`src/rtl/memwb_writeback.sv`:
```
// MEM/WB pipeline register and writeback datapath: waits for load responses,
// aligns/extends load data and drives the register-file write port.
module memwb_writeback #(
  parameter int DATA_W = 32,
  parameter int REG_AW = 5
) (
  input  logic              clk,
  input  logic              rst_n,
  input  logic              mem_valid,
  input  logic              mem_rd_we,
  input  logic [REG_AW-1:0] mem_rd_addr,
  input  logic [1:0]        mem_wb_sel,
  input  logic [DATA_W-1:0] mem_alu_result,
  input  logic [DATA_W-1:0] mem_pc_plus4,
  input  logic [2:0]        mem_load_funct3,
  input  logic              dmem_rvalid,
  input  logic [DATA_W-1:0] dmem_rdata,
  input  logic              flush,
  output logic              wb_busy,
  output logic              wb_w_en,
  output logic [REG_AW-1:0] wb_w_addr,
  output logic [DATA_W-1:0] wb_w_data
);

  localparam logic [1:0] S_RUN       = 2'd0;
  localparam logic [1:0] S_WAIT_LOAD = 2'd1;
  localparam logic [1:0] S_DRAIN     = 2'd2;

  localparam logic [1:0] SEL_ALU  = 2'b00;
  localparam logic [1:0] SEL_LOAD = 2'b01;
  localparam logic [1:0] SEL_PC4  = 2'b10;

  logic [1:0]        r_state;
  logic              r_rd_we;
  logic [REG_AW-1:0] r_rd_addr;
  logic [2:0]        r_funct3;
  logic [1:0]        r_off;
  logic              r_w_en;
  logic [REG_AW-1:0] r_w_addr;
  logic [DATA_W-1:0] r_w_data;

  logic              w_accept;
  logic              w_commit;
  logic              w_capture;
  logic              w_we;
  logic [REG_AW-1:0] w_addr;
  logic [DATA_W-1:0] w_data;
  logic [1:0]        w_next_state;

  // Byte/halfword lanes are picked by shifting the word down by the offset.
  function automatic logic [31:0] align_load(input logic [2:0]  f3,
                                             input logic [1:0]  off,
                                             input logic [31:0] word);
    logic [7:0]  b;
    logic [15:0] h;
    b = 8'(word >> {off, 3'b000});
    h = 16'(word >> {off[1], 4'b0000});
    case (f3)
      3'b000:  return {{24{b[7]}}, b};
      3'b100:  return {24'h0, b};
      3'b001:  return {{16{h[15]}}, h};
      3'b101:  return {16'h0, h};
      3'b010:  return word;
      default: return 32'h0;
    endcase
  endfunction

  assign wb_busy  = (r_state == S_WAIT_LOAD) || (r_state == S_DRAIN);
  assign w_accept = mem_valid && !wb_busy && !flush;

  // NOTE: every signal driven here gets a default first so no path leaves it unassigned and infers a latch.
  always_comb begin
    w_next_state = r_state;
    w_commit     = 1'b0;
    w_capture    = 1'b0;
    w_we         = mem_rd_we;
    w_addr       = mem_rd_addr;
    w_data       = '0;
    case (r_state)
      S_RUN: begin
        if (w_accept) begin
          if (mem_wb_sel != SEL_LOAD) begin
            w_commit = 1'b1;
            if (mem_wb_sel == SEL_ALU)      w_data = mem_alu_result;
            else if (mem_wb_sel == SEL_PC4) w_data = mem_pc_plus4;
          end else if (dmem_rvalid) begin
            w_commit = 1'b1;
            w_data   = align_load(mem_load_funct3, mem_alu_result[1:0], dmem_rdata);
          end else begin
            w_capture    = 1'b1;
            w_next_state = S_WAIT_LOAD;
          end
        end
      end
      S_WAIT_LOAD: begin
        w_we   = r_rd_we;
        w_addr = r_rd_addr;
        w_data = align_load(r_funct3, r_off, dmem_rdata);
        if (dmem_rvalid) begin
          w_commit     = !flush;
          w_next_state = S_RUN;
        end else if (flush) begin
          w_next_state = S_DRAIN;
        end
      end
      S_DRAIN: begin
        if (dmem_rvalid) w_next_state = S_RUN;
      end
      default: w_next_state = S_RUN;
    endcase
  end

  // NOTE: sequential state uses non-blocking assignments so all registers update together at the edge.
  always_ff @(posedge clk or negedge rst_n) begin
    if (!rst_n) begin
      r_state   <= S_RUN;
      r_rd_we   <= 1'b0;
      r_rd_addr <= '0;
      r_funct3  <= '0;
      r_off     <= '0;
      r_w_en    <= 1'b0;
      r_w_addr  <= '0;
      r_w_data  <= '0;
    end else begin
      r_state <= w_next_state;
      r_w_en  <= 1'b0;
      if (w_capture) begin
        r_rd_we   <= mem_rd_we;
        r_rd_addr <= mem_rd_addr;
        r_funct3  <= mem_load_funct3;
        r_off     <= mem_alu_result[1:0];
      end
      // Address and data only move on a real write so they hold otherwise.
      if (w_commit && w_we && (w_addr != '0)) begin
        r_w_en   <= 1'b1;
        r_w_addr <= w_addr;
        r_w_data <= w_data;
      end
    end
  end

  assign wb_w_en   = r_w_en;
  assign wb_w_addr = r_w_addr;
  assign wb_w_data = r_w_data;

endmodule

```
`config.mk`:
```
export PLATFORM = asap7
export DESIGN_NAME = memwb_writeback
export DESIGN_NICKNAME = d
export VERILOG_FILES = /design/src/rtl/memwb_writeback.sv
export SDC_FILE = /design/constraint.sdc
export NUM_CORES = 1
export LEC_CHECK = 0
export ABC_AREA = 1
export ABC_CLOCK_PERIOD_IN_PS = 855
export BUFFER_PORTS_ARGS = -buffer_cell BUFx2_ASAP7_75t_R
export CAP_MARGIN = 15
export CORE_AREA = 1 1 15.1 15.3
export CORNER = TC
export DETAILED_ROUTE_END_ITERATION = 7
export DIE_AREA = 0 0 16.1 16.3
export PLACE_DENSITY = 0.74
export SLEW_MARGIN = 20
export SYNTH_ARGS = -nofsm -noshare
export SYNTH_HDL_FRONTEND = slang
export SYNTH_SLANG_ARGS = --single-unit
export TNS_END_PERCENT = 50
```
`constraint.sdc`:
```
# times in ps, capacitances in fF
create_clock -name clk -period 855 [get_ports clk]
set_clock_uncertainty 15 [all_clocks]
set_input_delay 171 -clock clk [delete_from_list [all_inputs] [get_ports clk]]
set_output_delay 171 -clock clk [all_outputs]
set_load 2 [all_outputs]
```
==> results_dict.tcl, run 1 <==
set metrics [dict create \
    syn-cell-area_um2 78.19 \
    ios 151 \
    cp.required_ps 897 \
    startpoint_type "primary input" \
    sw_frac_of_total_pct 45.86 \
    synth_area_leaders "DFFASRHQNx1, AOI21x1, NAND2x1, NOR2x1, OAI21x1" \
    place_congestion 0.5622 \
    die_w_um 16.10 \
    cts_setup_buffers 0 \
    dieArea_um2 262.4 \
    numCtsBuffers 5 \
    grt_use_total_pct 9.461 \
    maxSlewViolCount 0 \
    fin_util_pct 47.32 \
    arrival_ps 535 \
    p_clk_share_pct 14.3 \
    comb_power_share_pct 52.9 \
    cp-end-kind "flip-flop" \
    rsz0062_at_grt "no" \
    vias 6653 \
    critPathMaxFanout 39 \
    seqPwrFrac_pct 32.8 \
    outcome "finished clean" \
    synth_top_area_cell "DFFASRHQNx1" \
    n_antenna_cell 0 \
    die_h_um 16.30 \
    synth-compound-area-share_pct 43.33 \
    fin_tns_setup_ps 0 \
    synth_xor_area_share_pct 0.2051 \
    start_util_pct 39.67 \
    ys_warn_count 1 \
    worst_pin_slew_ps 199.7 \
    clk_pin_slew_ps 33 \
    h-tree-depth 2 \
    drc 0 \
    setup_violations 0 \
    ir_worst_vdd_mv 0.8194 \
    coreArea_um2 197.1 \
    wl_um 2039 \
    cts_root_buf "BUFx4" \
    avgSynthCellArea_um2 0.1181 \
    grt_pass1_wl_um 3179 \
    ant_nets 0 \
    grt_max_degree 52 \
    yosys.area_share.simple_pct 22.60 \
    cts_resized 0 \
    clkSinkCount 51 \
    yosysSeqAreaShare_pct 24.72 \
    syn_inst 662 \
    max_freq_ghz 2.030 \
    grt_overflow 0 \
    worst-setup-path-type "primary input to flip-flop" \
    hpwl_um 1551 \
    first_pass_iters 4 \
    power_density_mw_per_mm2 3038 \
    synth_comb_area_leader "compound AO/OA/AOI/OAI gates" \
    max-cap-violations 0 \
    holdCritPathClass "flip-flop to flip-flop" \
    portBuffers 150 \
    finalCritPeriodShare_pct 57.61 \
    p_sw_w 0.0001300 \
    drive_gt1_share_pct 25.78 \
    slew_headroom_pct 37.60 \
    placementRows 52 \
    clk_latency_ps 62 \
    yosys_register_bits 51 \
    synth_top_area_share_pct 24.72 \
    fin_nets 941 \
    min_period_ps 492.6 \
    cts_buffer_depth 2 \
    first_global_vias 6122 \
    finalHoldViolCount 0 \
    area_growth_syn_to_layout_pct 19.30 \
    intPower_w 0.0001534 \
    synth_cell_types 25 \
    drtIter0Drc 89 \
    wl_per_cell_um 2.183 \
    synth_fa_ha_area_share_pct 0 \
    viasPerCell 7.123 \
    cts_tree "done" \
    ctsHoldBuffers 0 \
    leakage_nw 63.25 \
]
-- kinds of logic (layout without fill, tap and decap cells) --
logic type      after synthesis  after routing
other cells                   1             51
flops                        51             51
xor+xnor                      1              1
compound gates              289            289
simple gates                196            196
buf+inv                     124            242
-- cells in the final DEF (no fill, tap or decap), types with 2 or more instances in the layout --
cell type	instances
BUFx3	6
NOR2x2	4
BUFx16f	2
OAI21x1	48
BUFx4	5
NAND2x1	82
AO22x1	32
INVx2	6
INVx1	68
OR3x1	3
TIEHIx1	51
AOI21x1	138
NOR2x1	65
AO21x1	34
AND2x2	24
AND3x1	12
BUFx2	150
AOI22x1	28
DFFASRHQNx1	51
OA21x2	8
NAND3x1	2
-- power by group through the flow --
| stage | registers, W | logic (W) | clock network [W] |
|---|---|---|---|
| after floorplan | 0.0000923 | 0.000115 | 0 |
| after global placement | 0.0000947 | 0.000148 | 0 |
| after detailed placement | 0.0000949 | 0.000149 | 0 |
| after CTS | 0.0000929 | 0.000150 | 0.0000412 |
| after global routing | 0.0000938 | 0.000159 | 0.0000433 |
| final | 0.0000929 | 0.000150 | 0.0000404 |
-- cell usage after synthesis --
cell type,instances
INVx1,68
AO22x1,32
INVx2,6
OR2x2,1
OAI21x1,48
AND2x2,24
OA21x2,8
TIEHIx1,1
AND3x1,12
NOR2x2,4
XOR2x2,1
AND4x1,1
OA211x2,1
DFFASRHQNx1,51
NAND2x1,82
NOR3x1,1
BUFx2,41
BUFx3,9
AO21x1,34
AOI22x1,28
AOI21x1,138
NAND3x1,2
OR3x1,3
NAND2x2,1
NOR2x1,65
-- sequential cells by signal (all words and copies together), names as in the netlist --
name,cells
r_state,2
r_funct3,3
wb_w_addr,5
r_off,2
r_rd_addr,5
wb_w_data,32
r_rd_we,1
wb_w_en,1
-- per-stage QoR --
step,power [W],instances,instance area (um2),hold slack (ps),worst slack (ps)
floorplan,0.0002070,712,80.38,58.69,436.1
global route,0.0002957,934,93.28,53.24,355.0
global placement,0.0002426,922,91.10,51.74,303.0
detailed placement,0.0002443,922,91.10,52.30,299.0
CTS,0.0002838,930,92.15,50.47,344.5
finish,0.0002834,934,93.28,49.66,362.4
-- worst paths after layout --
path / start / slack, ps / cells after the start / to
worst max register to register: r_state[1]$_DFFE_PN0P_ / 392 / 8 / wb_w_data[12]$_DFFE_PN0P_
worst max-delay path: flush / 362 / 10 / wb_w_data[12]$_DFFE_PN0P_
max in group asynchronous: rst_n / 669 / 2 / wb_w_addr[2]$_DFFE_PN0P_
min in group asynchronous: rst_n / 91 / 1 / wb_w_data[20]$_DFFE_PN0P_
worst min-delay path: wb_w_data[6]$_DFFE_PN0P_ / 50 / 3 / wb_w_data[6]$_DFFE_PN0P_
worst min register to register: wb_w_data[6]$_DFFE_PN0P_ / 50 / 3 / wb_w_data[6]$_DFFE_PN0P_
-- metal layers --
layer | wire length [um] | global-route usage [%]
M2 | 758 | 21.69
M3 | 943 | 18.24
M4 | 202 | 2.416
M5 | 135 | 3.974
M6 | 0 | 0
M7 | 0 | 0
-- layout make-up --
cell class              instances  area [um2]
well taps                     104       3.033
repair buffers                160       12.60
flip-flops and latches         51       19.33
inverters                      74       3.324
clock buffers                   5      0.5103
clock inverters                 3      0.5395
multi-input cells             486       51.72
fillers                      1062       103.8
tie cells                      51       2.231
-- worst max-delay path, cell delays in order --
cell and delay, ps:
BUFx2 19, INVx1 9, AND4x1 29, BUFx3 77, NAND2x1 23, AOI21x1 23
OAI21x1 51, BUFx3 73, NOR2x1 28, AOI21x1 13
(Power assumes the default switching activity.)
==> run 2: changes to the inputs <==
ABC_AREA = 0   (was 1)
ABC_CLOCK_PERIOD_IN_PS = 430   (was 855)
CORE_AREA = 1 1 14.4 14.6   (was 1 1 15.1 15.3)
DIE_AREA = 0 0 15.4 15.6   (was 0 0 16.1 16.3)
PLACE_DENSITY = 0.77   (was 0.74)
clock period = 430 ps   (was 855 ps; I/O delays follow)
==> results_dict.tcl, run 2 <==
set metrics [dict create \
    outcome "finished clean" \
    critPathMaxFanout 19 \
    startpoint_type "flip-flop" \
    cp.required_ps 329 \
    nFillCells 952 \
    cts_resized 0 \
    placed_cells 811 \
    first_pass_iters 4 \
    grt_pass1_wl_um 3010 \
    clkSinkCount 51 \
    die_w_um 15.40 \
    most-common-layout-cells "BUFx2, AND2x2, AO21x1, INVx1" \
    fin_tns_setup_ps 0 \
    placementRows 50 \
    clk_latency_ps 61 \
    area_growth_syn_to_layout_pct 21.62 \
    cts_tree "done" \
    synthArstFlopShare_pct 100.0 \
    synth_ff_type "DFFASRHQNx1" \
    first_global_vias 5759 \
    die_h_um 15.60 \
    h-tree-depth 2 \
    syn-cell-area_um2 69.94 \
    final_common_cell "BUFx2" \
    dp_slack_ps 50.06 \
    drive_gt1_share_pct 46.05 \
    clk_pin_slew_ps 32 \
    setup_violations 0 \
    largest_reg_flops 32 \
    start_util_pct 38.84 \
    dieArea_um2 240.2 \
    ys_warn_count 1 \
    place_congestion 0.6013 \
    power.total_w 0.0004874 \
    worst_pin_slew_ps 154.3 \
    coreArea_um2 180.1 \
    worst_slack_ps 43.79 \
    synth.most_common_cell "AND2x2" \
    cp-end-kind "output pin" \
    stdcell_count 821 \
    finalHoldViolCount 0 \
    yosysSeqAreaShare_pct 27.64 \
    min_period_ps 386.2 \
    cts_setup_buffers 0 \
    worst-setup-path-type "flip-flop to output pin" \
    ff2ff_path_depth 7 \
    yosys_register_bits 51 \
    numCtsBuffers 5 \
    fin_nets 832 \
    viasPerCell 7.730 \
    ios 151 \
    ir_worst_vdd_mv 1.814 \
    power_density_mw_per_mm2 5730 \
    ctsHoldBuffers 0 \
    synth_common_cells "AND2x2, AO21x1, INVx1, DFFASRHQNx1, AO221x1" \
    grt_overflow 0 \
    arrival_ps 285 \
    max_freq_ghz 2.589 \
    drtIter0Drc 183 \
    vias 6346 \
    ant_nets 0 \
    grt_use_total_pct 9.742 \
    rsz0062_at_grt "no" \
    synth_cell_types 35 \
    synth_area_leaders "DFFASRHQNx1, AO221x1, AND2x2, AO21x1, AOI21x1" \
    maxSlewViolCount 0 \
    finalCritPeriodShare_pct 89.82 \
    holdCritPathClass "primary input to async pin" \
    cts_buffer_depth 2 \
    n_antenna_cell 0 \
    cts_root_buf "BUFx4" \
    max-cap-violations 0 \
    synth_top_area_cell "DFFASRHQNx1" \
    avgSynthCellArea_um2 0.1298 \
    slew_headroom_pct 51.77 \
    leakage_nw 61.64 \
    syn_inst 539 \
    portBuffers 150 \
    wl_um 1961 \
    wl_per_cell_um 2.389 \
    hpwl_um 1519 \
    grt_max_degree 52 \
    drc 0 \
    synth_top_area_share_pct 27.64 \
]
run 2: cell types whose count changed in the layout (fill, tap and decap cells not counted), moves of 16 or more:
cell and change:
NOR2x1 -47, AOI21x1 -101, OAI21x1 -48, AO21x1 +20, NAND2x1 -62, AND2x2 +37
AO211x2 +16, OA21x2 +27, AO22x1 -17, AO221x1 +41
run 2: logic make-up after synthesis:
family	Yosys count	share of synthesized area [%]
AO/OA/AOI/OAI	256	46.47
buffers and inverters	102	8.943
flip-flops	51	27.64
other	1	0.06254
AND/OR/NAND/NOR	129	16.89
run 2: path summary, 6_finish.rpt:
check	start	slack (ps)	to
min in group clk	mem_rd_we	30	r_rd_we$_DFFE_PN0P_
setup / recovery	r_state[1]$_DFFE_PN0P_	44	wb_busy
hold reg to reg	wb_w_data[18]$_DFFE_PN0P_	41	wb_w_data[18]$_DFFE_PN0P_
hold / removal	rst_n	10	wb_w_data[23]$_DFFE_PN0P_
max in group asynchronous	rst_n	321	r_funct3[0]$_DFFE_PN0P_
setup reg to reg	r_state[1]$_DFFE_PN0P_	56	wb_w_data[27]$_DFFE_PN0P_
run 2: area by class of cell:
cell class | count | area [um2] | share of cell area (%)
sequential | 51 | 19.33 | 22.73
clock buffer | 6 | 0.5832 | 0.6856
timing repair buffer | 168 | 12.92 | 15.19
tie | 51 | 2.231 | 2.623
clock inverter | 2 | 0.1458 | 0.1714
multi-input combinational | 385 | 44.31 | 52.09
inverter | 58 | 2.624 | 3.085
tap | 100 | 2.916 | 3.428
run 2: through the flow:
step | hold WS, ps | instance area (um2) | utilization, %
final | 10.10 | 85.06 | 47.24
after global routing | 8.970 | 85.06 | 47.24
after CTS | 29.36 | 84.53 | 46.95
after detailed placement | 42.02 | 83.81 | 46.54
after global placement | 41.96 | 83.81 | 46.54
after floorplan | 40.18 | 72.13 | -
run 2: worst max-delay path, cell delays in order, from the launching register on:
cell,delay (ps)
DFFASRHQNx1,105
AND2x2,63
OR2x2,33
BUFx2,22
run 2: where the power goes:
part	total [W]	internal [W]	switching, W	leakage [nW]
Combinational	0.000249	0.000122	0.000127	52.2
Clock	0.0000725	0.0000254	0.0000471	0.819
Sequential	0.000166	0.000145	0.0000213	8.58
Total	0.000487	0.000292	0.000195	61.6
run 2: metal layers:
metal,share of wire (%),routed length [um],vias to the layer above,track usage (%)
M7,0,0,-,0
M6,0,0,0,0
M5,4.1,81,2,2.951
M3,46,904,640,18.73
M1,-,-,2322,-
M2,34,662,3282,22.37
M4,16,312,100,3.590
==> run 3: changes to the inputs <==
CORE_AREA = 1 1 13.6 13.8   (was 1 1 14.4 14.6)
DIE_AREA = 0 0 14.6 14.8   (was 0 0 15.4 15.6)
PLACE_DENSITY = 0.84   (was 0.77)
==> results_dict.tcl, run 3 (synthesized netlist as in run 2, its figures left out) <==
set metrics [dict create \
    outcome "finished clean" \
    worst_slack_ps 40.85 \
    drive_gt1_share_pct 45.67 \
    dieArea_um2 216.1 \
    holdCritPathClass "primary input to flip-flop" \
    vias 6270 \
    cp.required_ps 329 \
    reg2reg_to "wb_w_data[15]$_DFFE_PN0P_" \
    worst-setup-path-type "flip-flop to output pin" \
    final_common_cell "BUFx2" \
    ctsHoldBuffers 0 \
    largest_reg_flops 32 \
    grt_use_total_pct 10.78 \
    drtIter0Drc 215 \
    grt_max_degree 52 \
    wl_um 1914 \
    fin_util_pct 53.02 \
    wl_per_cell_um 2.363 \
    h-tree-depth 2 \
    start_util_pct 43.99 \
    power_density_mw_per_mm2 5770 \
    ff2ff_path_depth 6 \
    wl_m4_um 320 \
    finalCritPeriodShare_pct 90.50 \
    min_period_ps 389.1 \
    numCtsBuffers 5 \
    clkSinkCount 51 \
    n_antenna_cell 0 \
    wl_m2_um 587 \
    place_congestion 0.6046 \
    cts_resized 0 \
    hpwl_um 1504 \
    setup_violations 0 \
    ios 151 \
    max-cap-violations 0 \
    cts_buffer_depth 2 \
    startpoint_type "flip-flop" \
    cts_root_buf "BUFx4" \
    slowest_stage "DFFASRHQNx1" \
    maxSlewViolCount 0 \
    max_freq_ghz 2.570 \
    fin_tns_setup_ps 0 \
    grt_pass1_wl_um 2960 \
    ir_worst_vdd_mv 1.399 \
    ant_nets 0 \
    viasPerCell 7.741 \
    design_area_um2 84.29 \
    placementRows 47 \
    clk_pin_slew_ps 30 \
    critPathMaxFanout 19 \
    area_growth_syn_to_layout_pct 20.51 \
    critPathMaxStageDelay_ps 106 \
    drc 0 \
    rsz0062_at_grt "no" \
    whs_endpoint "r_rd_we$_DFFE_PN0P_" \
    dpl_cell_area_um2 83.49 \
    dp_slack_ps 50.64 \
    worst_pin_slew_ps 235.4 \
    cts_setup_buffers 0 \
    path_buf_inv 1 \
    whs_path_depth 2 \
    fin_nets 827 \
    most-common-layout-cells "BUFx2, AND2x2, AO21x1, INVx1" \
    r2r_slack_ps 51 \
    arrival_ps 288 \
    cp-end-kind "output pin" \
    grt_overflow 0 \
    wl_m3_um 892 \
    crit_family "flip-flops" \
    first_pass_iters 5 \
    portBuffers 150 \
    r2r_start "r_off[1]$_DFFE_PN0P_" \
    clk_latency_ps 61 \
    die_w_um 14.60 \
    die_h_um 14.80 \
    cts_tree "done" \
    first_global_vias 5766 \
    min-delay-start "mem_rd_we" \
    slew_headroom_pct 26.42 \
    leakage_nw 60.86 \
    finalHoldViolCount 0 \
    holdWs_ps 30.63 \
    coreArea_um2 159.0 \
    worstPathCellList "AND2x2 -> OR2x2 -> BUFx2" \
]
==> run 3: cell count changes in the layout (fill, tap and decap cells not counted) <==
cell     previous run  this run
INVx3               3         1
BUFx6f              1         3
BUFx16f             1         0
BUFx2             151       150
INVx4               0         1
BUFx3              15        10
INVx5               0         2
BUFx10              1         0
==> run 3: report_power, final <==
group          internal (W)  total (W)  switching [W]
Sequential         0.000145   0.000171      0.0000257
Combinational      0.000119   0.000241       0.000122
Clock             0.0000254  0.0000753      0.0000499
==> run 3: layer usage <==
metal | track usage, % | share of wire, %
M2 | 23.87 | 31
M3 | 21.35 | 47
M4 | 3.728 | 17
M5 | 3.605 | 6.0
M6 | 0 | 0
M7 | 0 | 0
==> run 3: through the flow <==
step           cells   power, W
6_report         810  0.0004863
3_3_place_gp     802  0.0004108
3_5_place_dp     802  0.0004136
2_1_floorplan    589  0.0003513
5_1_grt          810  0.0005042
4_1_cts          810  0.0004863
==> run 3: layout make-up <==
type | count | area [um2]
Inverter | 58 | 2.624
Timing Repair Buffer | 163 | 12.25
Sequential cell | 51 | 19.33
Multi-Input combinational cell | 385 | 44.31
Tap cell | 94 | 2.741
Fill cell | 889 | 74.69
Tie cell | 51 | 2.231
Clock inverter | 3 | 0.2916
Clock buffer | 5 | 0.5103
==> run 3: worst register-to-register path, stage by stage, from the launching register on <==
cell,delay (ps)
DFFASRHQNx1,102
INVx2,40
AO21x2,57
AO32x1,51
AO222x2,44
AO222x2,41
OA21x2,24
==> run 3: how the worst max path moves through the flow <==
stage                            from                         to  depth (start not counted)
6_report       r_state[1]$_DFFE_PN0P_                    wb_busy                          3
2_1_floorplan       mem_alu_result[1]  wb_w_data[26]$_DFFE_PN0P_                          7
5_1_grt        r_state[1]$_DFFE_PN0P_                    wb_busy                          3
3_5_place_dp            mem_wb_sel[0]   wb_w_data[2]$_DFFE_PN0P_                          8
4_1_cts        r_state[1]$_DFFE_PN0P_                    wb_busy                          3
3_3_place_gp            mem_wb_sel[0]   wb_w_data[7]$_DFFE_PN0P_                          8
